`config.mk`:
```
export PLATFORM = ihp-sg13g2
export DESIGN_NAME = riscv_lsu
export DESIGN_NICKNAME = d
export VERILOG_FILES = /design/src/rtl/riscv_lsu.sv
export SDC_FILE = /design/constraint.sdc
export NUM_CORES = 1
export LEC_CHECK = 0
export ABC_AREA = 1
export BUFFER_PORTS_ARGS = -buffer_cell sg13g2_buf_2
export CAP_MARGIN = 20
export CORE_MARGIN = 24
export CORE_UTILIZATION = 35
export DETAILED_ROUTE_END_ITERATION = 6
export GPL_TIMING_DRIVEN = 0
export PLACE_DENSITY_LB_ADDON = 0.25
export SETUP_SLACK_MARGIN = 0.5
export SYNTH_ARGS = -nofsm -noshare
export SYNTH_HDL_FRONTEND = slang
export SYNTH_SLANG_ARGS = --single-unit
```
`constraint.sdc`:
```
create_clock -name i_riscv_lsu_clk -period 5.1 [get_ports i_riscv_lsu_clk]
set_input_delay 1.02 -clock i_riscv_lsu_clk [delete_from_list [all_inputs] [get_ports i_riscv_lsu_clk]]
set_output_delay 1.02 -clock i_riscv_lsu_clk [all_outputs]
set_load 0.05 [all_outputs]
```
`src/rtl/riscv_lsu.sv`:
```
// Memory-stage load/store unit: one doubleword-aligned req/gnt/rvalid transaction per M-stage op.
// Optional RISCV_LSU_PERF_EN adds load/store/stall event counters.
module riscv_lsu #(
  parameter int XLEN   = 64,
  parameter int MASK_W = 8
) (
  input  logic              i_riscv_lsu_clk,
  input  logic              i_riscv_lsu_rst,
  input  logic              i_riscv_lsu_flush,
  input  logic              i_riscv_lsu_memr_m,
  input  logic              i_riscv_lsu_memw_m,
  input  logic [1:0]        i_riscv_lsu_storesrc_m,
  input  logic [2:0]        i_riscv_lsu_memext_m,
  input  logic [XLEN-1:0]   i_riscv_lsu_addr_m,
  input  logic [XLEN-1:0]   i_riscv_lsu_storedata_m,
  output logic              o_riscv_lsu_req,
  output logic              o_riscv_lsu_we,
  output logic [XLEN-1:0]   o_riscv_lsu_addr,
  output logic [XLEN-1:0]   o_riscv_lsu_wdata,
  output logic [MASK_W-1:0] o_riscv_lsu_bytemask,
  input  logic              i_riscv_lsu_gnt,
  input  logic              i_riscv_lsu_rvalid,
  input  logic [XLEN-1:0]   i_riscv_lsu_rdata,
  output logic              o_riscv_lsu_stall,
  output logic [XLEN-1:0]   o_riscv_lsu_loaddata,
  output logic              o_riscv_lsu_load_misaligned,
  output logic              o_riscv_lsu_store_misaligned
`ifdef RISCV_LSU_PERF_EN
  ,
  output logic [63:0]       o_riscv_lsu_perf_loads,
  output logic [63:0]       o_riscv_lsu_perf_stores,
  output logic [63:0]       o_riscv_lsu_perf_stalls
`endif
);

  typedef enum logic [2:0] {S_IDLE, S_REQ, S_WAIT, S_DRAIN, S_DONE} state_e;

  state_e            state_q, state_d;
  logic [XLEN-1:0]   addr_q, wdata_q, ld_q, ld_d;
  logic [MASK_W-1:0] mask_q;
  logic [2:0]        ext_q;
  logic              we_q;

  logic              is_store, is_load, misal, start, latch, capture;
  logic [1:0]        size_m;
  logic [MASK_W-1:0] mask_m;
  logic [XLEN-1:0]   wdata_m, rshift;

  // memr & memw together resolves to a store
  assign is_store = i_riscv_lsu_memw_m;
  assign is_load  = i_riscv_lsu_memr_m & ~i_riscv_lsu_memw_m;
  assign size_m   = is_store ? i_riscv_lsu_storesrc_m : i_riscv_lsu_memext_m[1:0];

  always_comb begin
    misal = 1'b0;
    case (size_m)
      2'b01:   misal = i_riscv_lsu_addr_m[0];
      2'b10:   misal = |i_riscv_lsu_addr_m[1:0];
      2'b11:   misal = |i_riscv_lsu_addr_m[2:0];
      default: misal = 1'b0;
    endcase
  end

  assign o_riscv_lsu_load_misaligned  = is_load & misal;
  assign o_riscv_lsu_store_misaligned = is_store & misal;
  assign start = (is_load | is_store) & ~misal & ~i_riscv_lsu_flush;

  always_comb begin
    mask_m = '0;
    case (size_m)
      2'b00:   mask_m = 8'h01;
      2'b01:   mask_m = 8'h03;
      2'b10:   mask_m = 8'h0F;
      default: mask_m = 8'hFF;
    endcase
    mask_m = mask_m << i_riscv_lsu_addr_m[2:0];
  end

  assign wdata_m = i_riscv_lsu_storedata_m << {i_riscv_lsu_addr_m[2:0], 3'b000};

  // Request fields are frozen at launch so they stay stable while gnt is pending.
  always_comb begin
    state_d = state_q;
    o_riscv_lsu_stall = 1'b0;
    o_riscv_lsu_req   = 1'b0;
    latch   = 1'b0;
    capture = 1'b0;
    case (state_q)
      S_IDLE: begin
        if (start) begin
          o_riscv_lsu_stall = 1'b1;
          latch   = 1'b1;
          state_d = S_REQ;
        end
      end
      S_REQ: begin
        o_riscv_lsu_stall = 1'b1;
        // a flush can only withdraw the request if it has not been accepted
        o_riscv_lsu_req = ~i_riscv_lsu_flush | i_riscv_lsu_gnt;
        if (i_riscv_lsu_gnt) begin
          if (we_q)                   state_d = S_DONE;
          else if (i_riscv_lsu_flush) state_d = S_DRAIN;
          else                        state_d = S_WAIT;
        end else if (i_riscv_lsu_flush) begin
          state_d = S_IDLE;
        end
      end
      S_WAIT: begin
        o_riscv_lsu_stall = 1'b1;
        if (i_riscv_lsu_rvalid) begin
          if (i_riscv_lsu_flush) state_d = S_IDLE;
          else begin
            capture = 1'b1;
            state_d = S_DONE;
          end
        end else if (i_riscv_lsu_flush) begin
          state_d = S_DRAIN;
        end
      end
      S_DRAIN: begin
        o_riscv_lsu_stall = 1'b1;
        if (i_riscv_lsu_rvalid) state_d = S_IDLE;
      end
      S_DONE:  state_d = S_IDLE;
      default: state_d = S_IDLE;
    endcase
    if (i_riscv_lsu_rst) begin
      o_riscv_lsu_stall = 1'b0;
      o_riscv_lsu_req   = 1'b0;
    end
  end

  assign rshift = i_riscv_lsu_rdata >> {addr_q[2:0], 3'b000};

  always_comb begin
    ld_d = rshift;
    case (ext_q)
      3'b000:  ld_d = {{(XLEN-8){rshift[7]}},   rshift[7:0]};
      3'b001:  ld_d = {{(XLEN-16){rshift[15]}}, rshift[15:0]};
      3'b010:  ld_d = {{(XLEN-32){rshift[31]}}, rshift[31:0]};
      3'b100:  ld_d = {{(XLEN-8){1'b0}},        rshift[7:0]};
      3'b101:  ld_d = {{(XLEN-16){1'b0}},       rshift[15:0]};
      3'b110:  ld_d = {{(XLEN-32){1'b0}},       rshift[31:0]};
      default: ld_d = rshift;
    endcase
  end

  always_ff @(posedge i_riscv_lsu_clk or posedge i_riscv_lsu_rst) begin
    if (i_riscv_lsu_rst) begin
      state_q <= S_IDLE;
      addr_q  <= '0;
      wdata_q <= '0;
      mask_q  <= '0;
      ext_q   <= '0;
      we_q    <= 1'b0;
      ld_q    <= '0;
    end else begin
      state_q <= state_d;
      if (latch) begin
        addr_q  <= i_riscv_lsu_addr_m;
        wdata_q <= wdata_m;
        mask_q  <= mask_m;
        ext_q   <= i_riscv_lsu_memext_m;
        we_q    <= is_store;
      end
      if (capture) ld_q <= ld_d;
    end
  end

  assign o_riscv_lsu_we       = we_q;
  assign o_riscv_lsu_addr     = {addr_q[XLEN-1:3], 3'b000};
  assign o_riscv_lsu_wdata    = wdata_q;
  assign o_riscv_lsu_bytemask = mask_q;
  assign o_riscv_lsu_loaddata = ld_q;

`ifdef RISCV_LSU_PERF_EN
  logic [63:0] perf_ld_q, perf_st_q, perf_stall_q;

  always_ff @(posedge i_riscv_lsu_clk or posedge i_riscv_lsu_rst) begin
    if (i_riscv_lsu_rst) begin
      perf_ld_q    <= '0;
      perf_st_q    <= '0;
      perf_stall_q <= '0;
    end else begin
      if (state_q == S_DONE && !we_q) perf_ld_q <= perf_ld_q + 64'd1;
      if (state_q == S_DONE &&  we_q) perf_st_q <= perf_st_q + 64'd1;
      if (o_riscv_lsu_stall)          perf_stall_q <= perf_stall_q + 64'd1;
    end
  end

  assign o_riscv_lsu_perf_loads  = perf_ld_q;
  assign o_riscv_lsu_perf_stores = perf_st_q;
  assign o_riscv_lsu_perf_stalls = perf_stall_q;
`endif

endmodule

```
==> results.json <==
{
  "multi_input_area_um2": 9840,
  "drtIter0Drc": 1072,
  "min_period_over_period_pct": 70.4,
  "syn_inst": 1716,
  "numCtsBuffers": 31,
  "post-route-min-period_ps": 3590,
  "rows": 66,
  "busiest_layer": "Metal2",
  "area_delta_synth_final_pct": 27.0,
  "layout.cells.non_filler": 2306,
  "n_fill_cell": 4018,
  "die_w_um": 303,
  "ys_warn_count": 1,
  "outcome": "complete, no violations",
  "yosysSeqAreaShare_pct": 44.5,
  "vias": 14158,
  "drive_gt1_share_pct": 22.2,
  "globalRoutemetal3Util_pct": 17.5,
  "dp_cells": 2272,
  "crit_type": "input port to output port",
  "die_h_um": 303,
  "tightest_slew_ps": 487,
  "synth-seq-cells": 207,
  "setup_viol": 0,
  "grt_use_metal2_pct": 27.3,
  "mappedNetlistArea_um2": 22800,
  "rsz0062_at_grt": "no",
  "cts.clk_slew.worst_paths_ps": 30,
  "dr_wl_metal3_um": 35200,
  "crit_arrival_ps": 2570,
  "postLayoutCoreUtil_pct": 45.6,
  "grt_pass1_vias": 14269,
  "grt_pass1_wl_um": 116000,
  "route.detailed.drc": 0,
  "synth.distinct_cells": 27,
  "antenna_found_initial": 0,
  "cts_resized": 0,
  "synth.avg_cell_area_um2": 13.3,
  "use_metal4_pct": 1.35,
  "leakagePower_nw": 2310,
  "cts_tree": "built",
  "vias_per_cell": 6.14,
  "cts_num_sinks": 207,
  "report.final.slew_viol_count": 0,
  "startpoint_type": "input port",
  "seqCellArea_um2": 10100,
  "gr-total-overflow": 0,
  "max_cap_violations": 0,
  "cts-root-buf": "buf_8",
  "grt_max_degree": 9,
  "gp_congestion": 0.621,
  "wl_per_cell_um": 35.6,
  "setup.reg_to_reg.worst_slack_ps": 3170,
  "layout_common_cells": "buf_2 (433), nand2_1 (341), buf_1 (276)",
  "port-buffer-count": 402,
  "cts.path.max_buffers": 3,
  "hold_viol": 0,
  "fmax_mhz": 278,
  "insertion_delay_ps": 320,
  "ant_nets": 0,
  "cts_setup_buffers": 0,
  "crit_fanout": 8,
  "cp_data_required_time_ps": 4080,
  "core_um2": 63600,
  "final_common_cell": "buf_2",
  "placed_area_um2": 27600,
  "finalSetupTns_ps": 0,
  "endpoint_kind": "output port",
  "holdBufCountCts": 0,
  "hp-class": "flip-flop to flip-flop",
  "htree_levels": 2,
  "nNetsFinal": 2509,
  "grt.total_usage_pct": 11.3,
  "wl_metal2_um": 40000,
  "n_antenna_cell": 0,
  "slew-limit-headroom_pct": 80.6,
  "synth_top_flop_cell": "dfrbpq_1",
  "route.metal4.wl_um": 6470,
  "wl_um": 82000,
  "initial_core_util_pct": 35.9,
  "hpwl_um": 69300,
  "ir_worst_vdd_v": 0.00712,
  "drv_fanout": 0,
  "design_area_um2": 29000,
  "drtPass1Iterations": 4,
  "die_area_um2": 92000,
  "fin_skew_ps": 20.0,
  "ios": 409,
  "tap_cells": 0,
  "power_density_nw_per_um2": 298
}
[metal layers]
| metal | vias up | share of wire [%] |
|---|---|---|
| Metal5 | - | 0.38 |
| Metal4 | 24 | 7.9 |
| Metal3 | 752 | 43 |
| Metal2 | 6571 | 49 |
| Metal1 | 6811 | - |
[cells in the mapped netlist (3+ instances only)]
| cell | count | area share [%] |
|---|---|---|
| a21oi_1 | 121 | 4.8 |
| and2_1 | 13 | 0.52 |
| nor2_2 | 3 | 0.14 |
| o21ai_1 | 273 | 11 |
| nor3_1 | 68 | 2.7 |
| inv_2 | 6 | 0.19 |
| mux2_1 | 9 | 0.72 |
| inv_1 | 166 | 4.0 |
| buf_1 | 124 | 3.9 |
| buf_4 | 9 | 0.57 |
| nand2_1 | 341 | 11 |
| buf_8 | 22 | 2.3 |
| nand2b_1 | 79 | 3.1 |
| buf_2 | 31 | 1.2 |
| a22oi_1 | 21 | 1.0 |
| nand2_2 | 3 | 0.14 |
| nor2_1 | 90 | 2.9 |
| dfrbpq_1 | 207 | 44 |
| nand3_1 | 68 | 2.7 |
| nor2b_1 | 43 | 1.7 |
| a21o_1 | 13 | 0.72 |
[stage by stage]
step	hold WS, ps	worst slack, ps	power [mW]
detailed placement	279	1410	7.28
global route	292	1270	9.04
global placement	275	105	7.13
floorplan	265	947	5.92
finish	286	1510	8.65
CTS	288	1410	8.66
[final timing paths]
check | depth (start not counted) | end | startpoint
max | 10 | o_riscv_lsu_req | i_riscv_lsu_rst
max reg2reg | 12 | o_riscv_lsu_loaddata[43]$_DFFE_PP0P_ | addr_q[0]$_DFFE_PP0P_
min | 2 | addr_q[47]$_DFFE_PP0P_ | addr_q[47]$_DFFE_PP0P_
min in group asynchronous | 4 | o_riscv_lsu_loaddata[30]$_DFFE_PP0P_ | i_riscv_lsu_rst
min reg2reg | 2 | addr_q[47]$_DFFE_PP0P_ | addr_q[47]$_DFFE_PP0P_
max in group asynchronous | 8 | addr_q[45]$_DFFE_PP0P_ | i_riscv_lsu_rst
[flip-flops by register name (all words and copies together), names as in the netlist]
name                  cells
state_q                   3
o_riscv_lsu_wdata        64
o_riscv_lsu_bytemask      8
o_riscv_lsu_loaddata     64
ext_q                     3
addr_q                   64
o_riscv_lsu_we            1
[area by class of cell]
| type | instances | area share, % |
|---|---|---|
| Clock inverter | 1 | 0.0188 |
| Buffer | 187 | 6.48 |
| Tie cell | 3 | 0.0752 |
| Inverter | 172 | 3.28 |
| Clock buffer | 33 | 4.79 |
| Timing Repair Buffer | 554 | 16.4 |
| Sequential cell | 207 | 35.0 |
| Multi-Input combinational cell | 1149 | 34.0 |
[critical path, cell delays in order]
cell and delay (ps):
buf_2 60, inv_2 30, buf_1 190, buf_1 220, buf_1 230, buf_1 260, buf_1 260, o21ai_1 80
nor2_1 60, buf_2 160
[report_power, final]
part | switching (mW) | total, mW | internal (mW)
sequential | 0.245 | 3.45 | 3.20
combinational | 2.64 | 3.83 | 1.19
clock | 0.501 | 1.37 | 0.866
total | 3.39 | 8.65 | 5.25
[cells by family (layout without fill, tap and decap cells)]
| kind of cell | after synthesis | after routing | share of synthesized area (%) |
|---|---|---|---|
| other | 1 | 3 | 0.0318 |
| buffers and inverters | 359 | 947 | 12.4 |
| and+or+nand+nor | 711 | 711 | 25.0 |
| DFF | 207 | 207 | 44.5 |
| AOI/OAI and AO/OA | 429 | 429 | 17.5 |
| muxes | 9 | 9 | 0.716 |
(Power assumes the default switching activity.)
